[src/rtl/onfi_bus_arbiter_if.sv]
// Bundle of the handshake and pin signals shared between the ONFI command
// sub-blocks (master side) and onfi_bus_arbiter (slave side).
interface onfi_bus_arbiter_if #(
    parameter int NUM_REQ = 4,
    parameter int ID_W    = 2
);
    logic [NUM_REQ-1:0]    req;
    logic [NUM_REQ-1:0]    done;
    logic [NUM_REQ-1:0]    gnt;
    logic                  busy;
    logic [ID_W-1:0]       owner_id;
    logic                  timeout_err;

    logic [NUM_REQ-1:0]    req_cen;
    logic [NUM_REQ-1:0]    req_cle;
    logic [NUM_REQ-1:0]    req_ale;
    logic [NUM_REQ-1:0]    req_wen;
    logic [NUM_REQ-1:0]    req_dq_en;
    logic [32*NUM_REQ-1:0] req_dq_o;

    logic                  onfi_cen;
    logic                  onfi_cle;
    logic                  onfi_ale;
    logic                  onfi_wen;
    logic                  onfi_dq_en;
    logic [31:0]           onfi_dq_o;

    // Requesters and the pad ring.
    modport master (
        output req, done, req_cen, req_cle, req_ale, req_wen, req_dq_en, req_dq_o,
        input  gnt, busy, owner_id, timeout_err,
               onfi_cen, onfi_cle, onfi_ale, onfi_wen, onfi_dq_en, onfi_dq_o
    );

    // The arbiter.
    modport slave (
        input  req, done, req_cen, req_cle, req_ale, req_wen, req_dq_en, req_dq_o,
        output gnt, busy, owner_id, timeout_err,
               onfi_cen, onfi_cle, onfi_ale, onfi_wen, onfi_dq_en, onfi_dq_o
    );
endinterface

[src/rtl/onfi_bus_arbiter.sv]
// Round-robin owner of the shared ONFI pin set with an idle gap between owners.
// Optional forced release of a stuck owner when ONFI_ARB_TIMEOUT_EN is defined.
module onfi_bus_arbiter #(
    parameter int NUM_REQ     = 4,
    parameter int GAP_CYC     = 2,
    parameter int TIMEOUT_CYC = 1024,
    parameter int ID_W        = 2
) (
    input  logic              onfi_clk,
    input  logic              rst,
    onfi_bus_arbiter_if.slave bus
);

    typedef enum logic [1:0] {
        ST_IDLE = 2'd0,
        ST_OWN  = 2'd1,
        ST_GAP  = 2'd2
    } state_t;

    generate
        if (NUM_REQ < 2 || NUM_REQ > 8) begin : g_bad_num_req
            $error("onfi_bus_arbiter: NUM_REQ must be 2..8");
        end
        if (ID_W != $clog2(NUM_REQ)) begin : g_bad_id_w
            $error("onfi_bus_arbiter: ID_W must equal clog2(NUM_REQ)");
        end
        if (GAP_CYC < 0 || GAP_CYC > 15) begin : g_bad_gap
            $error("onfi_bus_arbiter: GAP_CYC must be 0..15");
        end
        if (TIMEOUT_CYC < 2) begin : g_bad_timeout
            $error("onfi_bus_arbiter: TIMEOUT_CYC must be at least 2");
        end
    endgenerate

    state_t             state_reg;
    logic [NUM_REQ-1:0] gnt_reg;
    logic [ID_W-1:0]    owner_reg;
    logic [ID_W-1:0]    rr_reg;
    logic [3:0]         gap_cnt_reg;

    logic [ID_W:0]      cand_sum  [NUM_REQ];
    logic [ID_W:0]      cand_wrap [NUM_REQ];
    logic [ID_W-1:0]    cand_idx  [NUM_REQ];
    logic [31:0]        dq_arr    [NUM_REQ];

    logic [ID_W-1:0]    sel_idx;
    logic [ID_W-1:0]    rr_next;
    logic               sel_found;
    logic               owner_release;
    logic               tmo_hit;
    logic               own_active;

    // Candidate gi is the requester gi places after the rr pointer, modulo NUM_REQ.
    generate
        for (genvar gi = 0; gi < NUM_REQ; gi++) begin : g_cand
            assign cand_sum[gi]  = {1'b0, rr_reg} + (ID_W+1)'(gi);
            assign cand_wrap[gi] = cand_sum[gi] - (ID_W+1)'(NUM_REQ);
            assign cand_idx[gi]  = (cand_sum[gi] >= (ID_W+1)'(NUM_REQ)) ?
                                   cand_wrap[gi][ID_W-1:0] : cand_sum[gi][ID_W-1:0];
            assign dq_arr[gi]    = bus.req_dq_o[32*gi +: 32];
        end
    endgenerate

    // Walk from the farthest candidate back to the nearest so the nearest set one wins.
    always_comb begin
        sel_found = 1'b0;
        sel_idx   = '0;
        for (int k = NUM_REQ - 1; k >= 0; k--) begin
            if (bus.req[cand_idx[k]]) begin
                sel_found = 1'b1;
                sel_idx   = cand_idx[k];
            end
        end
    end

    assign rr_next       = (sel_idx == ID_W'(NUM_REQ - 1)) ? '0 : sel_idx + ID_W'(1);
    assign owner_release = bus.done[owner_reg] | ~bus.req[owner_reg];

    always_ff @(posedge onfi_clk) begin
        if (rst) begin
            state_reg   <= ST_IDLE;
            gnt_reg     <= '0;
            owner_reg   <= '0;
            rr_reg      <= '0;
            gap_cnt_reg <= '0;
        end else begin
            case (state_reg)
                ST_IDLE: begin
                    if (sel_found) begin
                        gnt_reg   <= NUM_REQ'(1) << sel_idx;
                        owner_reg <= sel_idx;
                        rr_reg    <= rr_next;
                        state_reg <= ST_OWN;
                    end
                end
                ST_OWN: begin
                    if (owner_release || tmo_hit) begin
                        gnt_reg     <= '0;
                        gap_cnt_reg <= '0;
                        state_reg   <= (GAP_CYC == 0) ? ST_IDLE : ST_GAP;
                    end
                end
                ST_GAP: begin
                    if (gap_cnt_reg == 4'(GAP_CYC - 1)) begin
                        state_reg <= ST_IDLE;
                    end else begin
                        gap_cnt_reg <= gap_cnt_reg + 4'd1;
                    end
                end
                default: begin
                    state_reg <= ST_IDLE;
                    gnt_reg   <= '0;
                end
            endcase
        end
    end

`ifdef ONFI_ARB_TIMEOUT_EN
    localparam int TMO_W = $clog2(TIMEOUT_CYC);

    logic [TMO_W-1:0] tmo_cnt_reg;
    logic             timeout_err_reg;

    // Counter reads 0 in the first OWN cycle, so a hit lands on OWN cycle TIMEOUT_CYC.
    assign tmo_hit = (state_reg == ST_OWN) && (tmo_cnt_reg == TMO_W'(TIMEOUT_CYC - 1));

    always_ff @(posedge onfi_clk) begin
        if (rst) begin
            tmo_cnt_reg     <= '0;
            timeout_err_reg <= 1'b0;
        end else begin
            timeout_err_reg <= tmo_hit && !owner_release;
            if (state_reg == ST_OWN && !owner_release && !tmo_hit) begin
                tmo_cnt_reg <= tmo_cnt_reg + TMO_W'(1);
            end else begin
                tmo_cnt_reg <= '0;
            end
        end
    end

    assign bus.timeout_err = timeout_err_reg;
`else
    assign tmo_hit         = 1'b0;
    assign bus.timeout_err = 1'b0;
`endif

    // Pins come straight from the owner's bundle so its own edge timing is preserved.
    assign own_active     = (state_reg == ST_OWN);
    assign bus.onfi_cen   = own_active ? bus.req_cen[owner_reg]   : 1'b1;
    assign bus.onfi_cle   = own_active ? bus.req_cle[owner_reg]   : 1'b0;
    assign bus.onfi_ale   = own_active ? bus.req_ale[owner_reg]   : 1'b0;
    assign bus.onfi_wen   = own_active ? bus.req_wen[owner_reg]   : 1'b1;
    assign bus.onfi_dq_en = own_active ? bus.req_dq_en[owner_reg] : 1'b0;
    assign bus.onfi_dq_o  = own_active ? dq_arr[owner_reg]        : 32'h0;

    assign bus.gnt      = gnt_reg;
    assign bus.busy     = (state_reg != ST_IDLE);
    assign bus.owner_id = owner_reg;

endmodule

[src/flat_wrapper.sv]
// flat-port wrapper written by rule: the top's interface ports become plain ports
module onfi_bus_arbiter_flat 
#(
    parameter int NUM_REQ     = 4,
    parameter int GAP_CYC     = 2,
    parameter int TIMEOUT_CYC = 1024,
    parameter int ID_W        = 2
)
  (onfi_clk, rst, bus_req, bus_done, bus_req_cen, bus_req_cle, bus_req_ale, bus_req_wen, bus_req_dq_en, bus_req_dq_o, bus_gnt, bus_busy, bus_owner_id, bus_timeout_err, bus_onfi_cen, bus_onfi_cle, bus_onfi_ale, bus_onfi_wen, bus_onfi_dq_en, bus_onfi_dq_o);
  onfi_bus_arbiter_if #(.NUM_REQ(NUM_REQ), .ID_W(ID_W)) bus_i ();
  input  logic onfi_clk;
  input  logic rst;
  input wire logic [$bits(bus_i.req)-1:0] bus_req;
  input wire logic [$bits(bus_i.done)-1:0] bus_done;
  input wire logic [$bits(bus_i.req_cen)-1:0] bus_req_cen;
  input wire logic [$bits(bus_i.req_cle)-1:0] bus_req_cle;
  input wire logic [$bits(bus_i.req_ale)-1:0] bus_req_ale;
  input wire logic [$bits(bus_i.req_wen)-1:0] bus_req_wen;
  input wire logic [$bits(bus_i.req_dq_en)-1:0] bus_req_dq_en;
  input wire logic [$bits(bus_i.req_dq_o)-1:0] bus_req_dq_o;
  output wire logic [$bits(bus_i.gnt)-1:0] bus_gnt;
  output wire logic [$bits(bus_i.busy)-1:0] bus_busy;
  output wire logic [$bits(bus_i.owner_id)-1:0] bus_owner_id;
  output wire logic [$bits(bus_i.timeout_err)-1:0] bus_timeout_err;
  output wire logic [$bits(bus_i.onfi_cen)-1:0] bus_onfi_cen;
  output wire logic [$bits(bus_i.onfi_cle)-1:0] bus_onfi_cle;
  output wire logic [$bits(bus_i.onfi_ale)-1:0] bus_onfi_ale;
  output wire logic [$bits(bus_i.onfi_wen)-1:0] bus_onfi_wen;
  output wire logic [$bits(bus_i.onfi_dq_en)-1:0] bus_onfi_dq_en;
  output wire logic [$bits(bus_i.onfi_dq_o)-1:0] bus_onfi_dq_o;
  assign bus_i.req = bus_req;
  assign bus_i.done = bus_done;
  assign bus_i.req_cen = bus_req_cen;
  assign bus_i.req_cle = bus_req_cle;
  assign bus_i.req_ale = bus_req_ale;
  assign bus_i.req_wen = bus_req_wen;
  assign bus_i.req_dq_en = bus_req_dq_en;
  assign bus_i.req_dq_o = bus_req_dq_o;
  assign bus_gnt = bus_i.gnt;
  assign bus_busy = bus_i.busy;
  assign bus_owner_id = bus_i.owner_id;
  assign bus_timeout_err = bus_i.timeout_err;
  assign bus_onfi_cen = bus_i.onfi_cen;
  assign bus_onfi_cle = bus_i.onfi_cle;
  assign bus_onfi_ale = bus_i.onfi_ale;
  assign bus_onfi_wen = bus_i.onfi_wen;
  assign bus_onfi_dq_en = bus_i.onfi_dq_en;
  assign bus_onfi_dq_o = bus_i.onfi_dq_o;
  onfi_bus_arbiter #(.NUM_REQ(NUM_REQ), .GAP_CYC(GAP_CYC), .TIMEOUT_CYC(TIMEOUT_CYC), .ID_W(ID_W)) u_core (.onfi_clk(onfi_clk), .rst(rst), .bus(bus_i));
endmodule
[config.mk]
export PLATFORM = ihp-sg13g2
export DESIGN_NAME = onfi_bus_arbiter_flat
export DESIGN_NICKNAME = d
export VERILOG_FILES = /design/src/rtl/onfi_bus_arbiter_if.sv /design/src/rtl/onfi_bus_arbiter.sv /design/src/flat_wrapper.sv
export SDC_FILE = /design/constraint.sdc
export NUM_CORES = 1
export LEC_CHECK = 0
export BUFFER_PORTS_ARGS = -buffer_cell sg13g2_buf_2
export CAP_MARGIN = 20
export CORE_MARGIN = 22
export CORE_UTILIZATION = 37
export CTS_BUF_LIST = sg13g2_buf_4 sg13g2_buf_8
export DETAILED_ROUTE_END_ITERATION = 12
export GPL_TIMING_DRIVEN = 0
export PLACE_DENSITY = 0.81
export SLEW_MARGIN = 25
export SYNTH_ARGS = -nofsm -noshare
export SYNTH_HDL_FRONTEND = slang
export SYNTH_SLANG_ARGS = --single-unit
[constraint.sdc]
create_clock -name onfi_clk -period 1.2 [get_ports onfi_clk]
set_clock_uncertainty 0.2 [all_clocks]
set_input_delay 0.3 -clock onfi_clk [delete_from_list [all_inputs] [get_ports onfi_clk]]
set_output_delay 0.3 -clock onfi_clk [all_outputs]
set_load 0.005 [all_outputs]
# Word-level counts from Yosys, hierarchy flattened
# Index checks and enable logic that the tools add are counted.
# word_totals
output_inout_bits	45
elab_cells	97
regBits	14
# op_classes
bitwise_logic	4
eq_ne	8
shift	1
n_reduce_logical	7
n_addsub	9
muxes	53
magnitude_cmp	10
# ops
cell	n
$mux W32	3
$bmux W32 S2	1
$mux W2	12
$bmux W1 S2	11
$mux W1	20
$lt A2 B3 Y1 const B	5
$ge A3 B3 Y1 const B	4
$mux W4	3
$pmux W4 S3	1
$reduce_and A3 Y1	3
$pmux W4 S2	1
$sub A2 B1 Y2 const B	4
$add A2 B2 Y3 const B	2
$ne A2 B1 Y1 const B	3
$pmux W2 S3	1
$add A4 B1 Y4 const B	1
$eq A2 B2 Y1 const B	2
$eq A4 B1 Y1 const B	1
$reduce_bool A2 Y1	2
$shl A1 B2 Y4 const A	1
$add A2 B1 Y3 const B	1
$ge A2 B3 Y1 const B	1
$not A2 Y3	1
$add A2 B1 Y2 const B	1
other kinds (6)	7

# Depth between registers and ports, before layout
# Gate-level depths: netlist of run 1.
# depth
word_depth	12
depth_mapped	6
mapped_depth_nobuf	6

# Worst setup path after synthesis of run 1
# Ideal clock, no wire load.
# synth_path
path_kind	register to output
from	register u_core.owner_reg[0], in the netlist u_core.bus.owner_id[0]
to	output port bus_onfi_dq_o[14]
arrival_ns	0.866
path_slack_ns	-0.166
t_required_ns	0.700
stages_incl_launch_ff	6
path_buffers	3
cell_sequence	dfrbpq_1 > buf_1 > buf_4 > buf_8 > mux4_1 > and2_1
# synth_via
elab_chain_cells	5
# synth_lines
element	line	text
start, declared	onfi_bus_arbiter.sv:37	logic [ID_W-1:0] owner_reg;
start signal, assigned	onfi_bus_arbiter.sv:91	owner_reg <= sel_idx;
$not A2 Y3 (not written as such)	onfi_bus_arbiter.sv:154	assign bus.onfi_dq_o = own_active ? dq_arr[owner_reg] : 32'h0;
$bmux W32 S2	onfi_bus_arbiter.sv:154	
$mux W32 (not written as such) (2 in a row)	onfi_bus_arbiter.sv:154	
$mux W32	onfi_bus_arbiter.sv:154	
end, declared	flat_wrapper.sv:30	output wire logic [$bits(bus_i.onfi_dq_o)-1:0] bus_onfi_dq_o;
# No other way between the ends. The select of a mux whose other input is x is not followed.

# Worst setup path after layout of run 1
# layout_path
from	register u_core.owner_reg[0], in the netlist u_core.bus.owner_id[0]
to	output port bus_onfi_dq_o[21]
# Same word-level chain as after synthesis.

==> results.cfg, run 1 <==
[status]
status = finished, violations left
violations = negative setup slack

[route]
drtIter0Drc = 143
metal3WireLength_mm = 7.614
ant_nets = 0
wire_per_inst_um = 37.94
wirelength_mm = 16.28
drt-metal2-wl_mm = 7.916
wl_metal4_um = 745
viasPerCell = 5.946
drcViolationCount = 0
num_vias = 2551
firstDrtPassIters = 4

[global_route]
grt_usage = 0.1085
grt_pass1_vias = 2472
antenna_found_initial = 0
grt_pass1_wl_mm = 22.23
grt_overflow = 0
grt_max_degree = 9

[critical_path]
cp.required_ps = 700
cp-startpoint = u_core.bus.owner_id[0]
cp_slowest_cell = dfrbpq_2
timing.rr.end = u_core.bus.gnt[2]
cp-start-kind = flip-flop
rrSetupSlack_ps = -90
cp.buffers_inverters = 5
path_common_cell = buf_16
critical-path-max-stage-delay_ps = 220
crit_family = buffers and inverters
path_cells = buf_16 -> buf_16 -> buf_16 -> buf_16 -> mux4_1 -> and2_1 -> buf_2
cp_data_arrival_time_ps = 1080
timing_worst_setup_path_type = reg2out
crit_path_end_kind = output pin
r2r_start = u_core.bus.owner_id[0]
critical_path.max_fanout = 8
reg2regPathDepth = 7

[timing]
setup_tns_ps = -13150
period_share = 1.315
finalMaxSlewViolations = 0
worst_slack_ps = -377.7
fanout_violations = 0
fmax_mhz = 633.8
post-route-min-period_ps = 1578
hold_viol = 0
tightest_slew_ps = 195.1
maxSlewHeadroom = 0.9222
rsz0062_at_grt = yes
finalSetupViolations = 47

[job]
drv_cap = 0

[min_path]
hold_path_depth = 2
hp-class = reg2reg
hp-start = u_core.bus.gnt[3]
holdPathEnd = u_core.bus.gnt[3]

[synth]
synth_top_area_cell = mux4_1
synth_area_um2 = 3319
synth.area.top_cells = mux4_1, dfrbpq_1, and2_1
yosysSeqAreaShare = 0.2067
avgSynthCellArea_um2 = 18.33
ys_ff_latch = 14
synthCells = 181
synth_top_area_share = 0.4363
ys.warnings.count = 1
yosys.cell_types.count = 27

[cts]
ctsHtreeMaxLevel = 1
numCtsBuffers = 3
clk_path_buf_depth = 2
clkTransAtPathRegs_ps = 50
clock-root-buffer = buf_4
cts_sinks = 14
cts_tree = done
hold_buffers = 0
insertion_delay_ps = 170

[placement]
place_congestion = 0.6979
hpwl_mm = 13.32
port_buffers = 201

[floorplan]
die_width_um = 138.7
pin_count = 203
initial_core_util = 0.3868
dieArea_um2 = 19240
tap_cells = 0
die_y_um = 138.7
rows = 24
coreArea_um2 = 8578

[power]
power_leakage_nw = 219.7
powerDensity_nw_per_um2 = 444.2
power_mw = 2.739
peakVddDrop_mv = 7.096

[final_layout]
layout_commonest_cell = buf_2
areaGrowthSynthToFinish_pct = 85.78
drive_gt1_frac = 0.5804
nets = 589
n_fill_cell = 369
n_antenna_cell = 0
mostFrequentLayoutCells = buf_2, mux4_1, and2_1
repair_timing:
item | CTS | global route
setup buffers | 19 | 2
resized for setup | 63 | 10
endpoints found under the setup margin | 48 | 52
pin swaps | 13 | 7
worst max path at each step:
stage               cells after the start           endpoint  slack [ps]
floorplan                               5  u_core.bus.gnt[1]         -70
global placement                        6  u_core.bus.gnt[1]        -280
detailed placement                      8  bus_onfi_dq_o[20]        -970
CTS                                     7  bus_onfi_dq_o[20]        -360
global route                            7  bus_onfi_dq_o[21]        -420
finish                                  7  bus_onfi_dq_o[21]        -380
per-stage QoR:
stage	cell area, um2	hold slack [ps]	std cells	setup WS, ps	util
2_1_floorplan	3514	77.73	194	-73.34	-
3_3_place_gp	5338	95.19	395	-279.7	0.6223
3_5_place_dp	5432	103.0	408	-968.4	0.6332
4_1_cts	6104	115.9	428	-362.8	0.7115
5_1_grt	6165	142.0	429	-416.7	0.7187
6_report	6165	113.9	429	-377.7	0.7187
layer usage:
layer	GRT usage	up-vias	share of wire
Metal1	-	1213	-
Metal2	0.2661	1230	0.49
Metal3	0.1750	108	0.47
Metal4	0.004362	0	0.046
Metal5	0	-	0
synthesized netlist by cell type (all sizes together):
cell type / n
a21o: 1
a21oi: 9
a221oi: 1
a22oi: 1
and2: 37
buf: 15
dfrbpq: 14
inv: 7
mux2: 1
mux4: 38
nand2: 5
nand2b: 8
nand3: 5
nor2: 8
nor2b: 9
nor3: 1
nor4: 3
o21ai: 9
or2: 2
or3: 2
or4: 2
tiehi: 1
tielo: 1
xor2: 1
layout make-up:
cell class                 count  area (um2)  area share
buffer                        13       321.1     0.05209
sequential                    14       693.1      0.1124
timing repair buffer         234        2482      0.4026
multi-input combinational    143        2477      0.4017
inverter                       7       39.92    0.006474
tie                           15       108.9     0.01766
clock buffer                   3       43.55    0.007063
power breakdown:
group | internal (mW) | switching [mW]
registers | 0.716 | 0.0347
clock network | 0.0922 | 0.0904
logic | 1.18 | 0.630
worst reg2reg max path: cells and delay by family, from the launching register on:
family | cells | stage delay, ps
AND/OR/NAND/NOR | 1 | 70
flip-flops | 1 | 220
AO/OA/AOI/OAI | 2 | 180
multiplexers | 1 | 170
buffers and inverters | 3 | 310
cell families (layout without fill, tap and decap cells):
logic type | count (synthesis) | in the layout | share of synthesized area
AND/OR/NAND/NOR | 82 | 82 | 0.2242
AO/OA/AOI/OAI | 21 | 21 | 0.06068
flip-flops | 14 | 14 | 0.2067
XOR/XNOR | 1 | 1 | 0.004374
other | 2 | 15 | 0.004374
buffers and inverters | 22 | 257 | 0.05741
multiplexers | 39 | 39 | 0.4423
No activity file was read; power rests on OpenSTA's default activity.
==> run 2, diff against run 1 <==
==> constraint.sdc (replaced) <==
create_clock -name onfi_clk -period 1.35 [get_ports onfi_clk]
set_clock_uncertainty 0.2 [all_clocks]
set_input_delay 0.3375 -clock onfi_clk [delete_from_list [all_inputs] [get_ports onfi_clk]]
set_output_delay 0.3375 -clock onfi_clk [all_outputs]
set_load 0.005 [all_outputs]
==> run 2 against run 1 <==
  * The run still ends with negative setup slack unresolved
  * Total power decreased by 8.4%
  * Final area increased by 2.6%
  * Sequential power decreased by 12%
  * Largest cell class unchanged
  * Largest power group unchanged
==> results.cfg, run 2 (same netlist as run 1, synthesis figures left out) <==
[power]
peakVddDrop_mv = 3.924
powerDensity_nw_per_um2 = 396.7
power_mw = 2.509
power_leakage_nw = 211.4

[route]
ant_nets = 0
wl_metal4_um = 294
firstDrtPassIters = 4
num_vias = 2439
wirelength_mm = 15.65
wire_per_inst_um = 36.30
top_layer = Metal4
drtIter0Drc = 194
drt-metal2-wl_mm = 8.387
metal3WireLength_mm = 6.964
viasPerCell = 5.659
drcViolationCount = 0

[critical_path]
timing_worst_setup_path_type = reg2out
cp.required_ps = 810
critical_path.max_fanout = 4
path_cells = buf_8 -> buf_16 -> buf_1 -> buf_16 -> mux4_1 -> and2_1 -> buf_2
cp_data_arrival_time_ps = 1110
cp_slowest_cell = mux4_1
critical-path-max-stage-delay_ps = 210
crit_family = buffers and inverters
path_common_cell = buf_16
cp-start-kind = flip-flop
crit_path_end_kind = output pin
cp.buffers_inverters = 5

[cts]
clkTransAtPathRegs_ps = 50
hold_buffers = 0
clk_path_buf_depth = 2
ctsHtreeMaxLevel = 1
numCtsBuffers = 3
cts_tree = done
cts_sinks = 14
clock-root-buffer = buf_4
insertion_delay_ps = 170

[timing]
rsz0062_at_grt = yes
worst_slack_ps = -301.8
hold_ws_ps = 115.6
maxSlewHeadroom = 0.9010
period_share = 1.224
post-route-min-period_ps = 1652
fmax_mhz = 605.4
tightest_slew_ps = 248.2
fanout_violations = 0
finalSetupViolations = 38
finalMaxSlewViolations = 0
hold_viol = 0

[final_layout]
drive_gt1_frac = 0.5754
n_antenna_cell = 0
areaGrowthSynthToFinish_pct = 90.60
nets = 591
layout_commonest_cell = buf_2
seq_area_um2 = 691.3
n_fill_cell = 373
mostFrequentLayoutCells = buf_2, mux4_1, and2_1
design_area_um2 = 6325
multiInputGateArea_um2 = 2464

[placement]
place_congestion = 0.6812
port_buffers = 201
place_area_um2 = 5349
hpwl_mm = 12.54

[global_route]
antenna_found_initial = 0
grt_pass1_vias = 2355
grt_pass1_wl_mm = 20.07
grt_max_degree = 9
grt_usage = 0.09793
grt_overflow = 0

[floorplan]
rows = 24
die_y_um = 138.7
tap_cells = 0
coreArea_um2 = 8578
pin_count = 203
dieArea_um2 = 19240
initial_core_util = 0.3868
die_width_um = 138.7

[min_path]
hp-class = reg2reg

[status]
status = finished, violations left
violations = negative setup slack

[job]
drv_cap = 0
run 2: per-layer routing:
layer	vias up	GRT usage
Metal2	1157	0.2435
Metal5	-	0
Metal4	0	0
Metal1	1224	-
Metal3	58	0.1584
run 2: final timing paths:
kind	startpoint	to	slack [ps]	depth (start not counted)
max	u_core.bus.owner_id[0]	bus_onfi_dq_o[1]	-300	7
min	u_core.bus.gnt[1]	u_core.bus.gnt[1]	120	1
max reg2reg	u_core.bus.owner_id[0]	u_core.bus.gnt[1]	-20	8
min reg2reg	u_core.bus.gnt[1]	u_core.bus.gnt[1]	120	1
run 2: metrics by stage:
step | setup WS, ps | std cells | setup TNS, ps | utilization
5_1_grt | -349.6 | 431 | -10820 | 0.7373
3_5_place_dp | -915.5 | 408 | -23580 | 0.6235
2_1_floorplan | -3.240 | 194 | -32.40 | -
3_3_place_gp | -216.9 | 395 | -6987 | 0.6125
4_1_cts | -231.9 | 423 | -7458 | 0.7090
6_report | -301.8 | 431 | -8786 | 0.7373
run 2: where the power goes:
part	switching (mW)	internal [mW]
clock	0.0791	0.0819
combinational	0.568	1.12
sequential	0.0282	0.634
total	0.676	1.83
run 2: final cells by class:
class                           count  area share
Timing Repair Buffer              235      0.4142
Sequential cell                    14      0.1093
Clock buffer                        3    0.006885
Tie cell                           15     0.01721
Buffer                             14     0.05680
Inverter                            7    0.006024
Multi-Input combinational cell    143      0.3896
run 2: what timing repair did:
action,in CTS,in global routing
gates resized for setup,67,23
setup endpoints to repair,39,46
setup buffers,13,9
pin swaps,17,10
==> run 3, diff against run 2 <==
--- a/config.mk
+++ b/config.mk
@@ -11,7 +11,6 @@
 export CORE_UTILIZATION = 37
 export CTS_BUF_LIST = sg13g2_buf_4 sg13g2_buf_8
 export DETAILED_ROUTE_END_ITERATION = 12
-export GPL_TIMING_DRIVEN = 0
 export PLACE_DENSITY = 0.81
 export SLEW_MARGIN = 25
 export SYNTH_ARGS = -nofsm -noshare
==> run 3 against run 2 <==
  * The run still ends with negative setup slack unresolved
  * Combinational power is 12% lower
  * Worst setup slack better by 140 ps
  * Fmax is 9.6% higher
  * Utilization is 3.9 points lower
  * Largest power group unchanged
==> results.cfg, run 3 (same netlist as run 1, synthesis figures left out) <==
[min_path]
hp-class = reg2reg
holdPathEnd = u_core.bus.gnt[2]
hold_path_depth = 2
hp-start = u_core.bus.gnt[2]

[timing]
post-route-min-period_ps = 1507
period_share = 1.116
finalSetupViolations = 37
finalMaxSlewViolations = 0
worst_slack_ps = -156.9
hold_viol = 0
maxSlewHeadroom = 0.8943
rsz0062_at_grt = yes
tightest_slew_ps = 265.1
fanout_violations = 0
fmax_mhz = 663.6

[final_layout]
areaGrowthSynthToFinish_pct = 80.59
n_antenna_cell = 0
nets = 593
layout_commonest_cell = buf_2
fin_cells = 433
drive_gt1_frac = 0.5589
mostFrequentLayoutCells = buf_2, mux4_1, and2_1

[route]
viasPerCell = 5.515
wire_per_inst_um = 33.63
firstDrtPassIters = 4
wirelength_mm = 14.56
drcViolationCount = 0
num_vias = 2388
ant_nets = 0
drtIter0Drc = 217

[placement]
hpwl_mm = 13.19
dp.cells = 420
port_buffers = 201
place_congestion = 0.6710

[power]
power_mw = 2.310
peakVddDrop_mv = 3.471
power_leakage_nw = 216.7
powerDensity_nw_per_um2 = 385.4

[cts]
ctsHtreeMaxLevel = 1
insertion_delay_ps = 170
clkTransAtPathRegs_ps = 50
cts_tree = done
cts_sinks = 14
clock-root-buffer = buf_4
clk_path_buf_depth = 2
numCtsBuffers = 3

[critical_path]
timing.rr.end = u_core.gap_cnt_reg[1]
cp.required_ps = 810
r2r_start = u_core.bus.owner_id[1]
rrSetupSlack_ps = 60
cp-start-kind = flip-flop
timing_worst_setup_path_type = reg2out
cp_data_arrival_time_ps = 970
crit_path_end_kind = output pin
reg2regPathDepth = 6
critical_path.max_fanout = 7

[status]
status = finished, violations left
violations = negative setup slack

[floorplan]
coreArea_um2 = 8578
tap_cells = 0
initial_core_util = 0.3868
die_y_um = 138.7
dieArea_um2 = 19240
pin_count = 203
die_width_um = 138.7
rows = 24

[global_route]
grt_pass1_vias = 2421
grt_max_degree = 9
antenna_found_initial = 0
grt_usage = 0.09772
grt_pass1_wl_mm = 20.28
grt_overflow = 0

[job]
drv_cap = 0
-- run 3: critical path, stage by stage, from the launching register on --
cell and delay [ps]:
dfrbpq_2 220, buf_8 100, buf_8 90, mux4_1 230, and2_1 80, buf_2 80
-- run 3: final cells by class --
cell class / instances / area (um2)
inverters: 7 / 41.73
fillers: 430 / 2586
repair buffers: 251 / 2656
multi-input cells: 143 / 2451
flip-flops and latches: 14 / 691.3
tie cells: 15 / 108.9
clock buffers: 3 / 43.55
-- run 3: worst max-delay path by stage --
| stage | startpoint | to | slack, ps |
|---|---|---|---|
| 5_1_grt | u_core.bus.owner_id[0] | bus_onfi_dq_o[3] | -200 |
| 3_3_place_gp | bus_done[3] | u_core.gap_cnt_reg[3] | -80 |
| 6_report | u_core.bus.owner_id[0] | bus_onfi_dq_o[18] | -160 |
| 2_1_floorplan | u_core.bus.owner_id[0] | bus_onfi_dq_o[14] | -3 |
| 4_1_cts | u_core.bus.owner_id[0] | bus_onfi_dq_o[3] | -170 |
| 3_5_place_dp | bus_done[3] | u_core.gap_cnt_reg[1] | -100 |
-- run 3: where the power goes --
group	internal, mW	total, mW	switching, mW
logic	0.963	1.48	0.515
clock network	0.0821	0.165	0.0830
registers	0.634	0.666	0.0320
-- run 3: what timing repair did --
| item | CTS | global route |
|---|---|---|
| endpoints found under the hold margin | 0 | 0 |
| resized for setup | 22 | 13 |
| pin swaps | 4 | 15 |
| setup buffers | 4 | 6 |
| setup endpoints to repair | 39 | 45 |
| hold buffers | 0 | 0 |
-- run 3: per-layer routing --
layer	GRT usage	wire (um)	up-vias
Metal5	0	0	-
Metal3	0.1517	6430	102
Metal2	0.2486	7452	1065
Metal1	-	-	1221
Metal4	0.002908	680	0
-- run 3: per-stage QoR --
| stage | cell area [um2] | hold slack (ps) | utilization | setup WS (ps) | setup TNS (ps) |
|---|---|---|---|---|---|
| detailed placement | 5590 | 93.31 | 0.6517 | -100.6 | -1021 |
| global route | 5993 | 119.5 | 0.6986 | -204.9 | -6496 |
| CTS | 5862 | 106.5 | 0.6834 | -167.2 | -5335 |
| global placement | 5590 | 85.28 | 0.6517 | -77.09 | -609.5 |
| finish | 5993 | 101.1 | 0.6986 | -156.9 | -4961 |
| floorplan | 3431 | 74.56 | - | -3.240 | -32.40 |
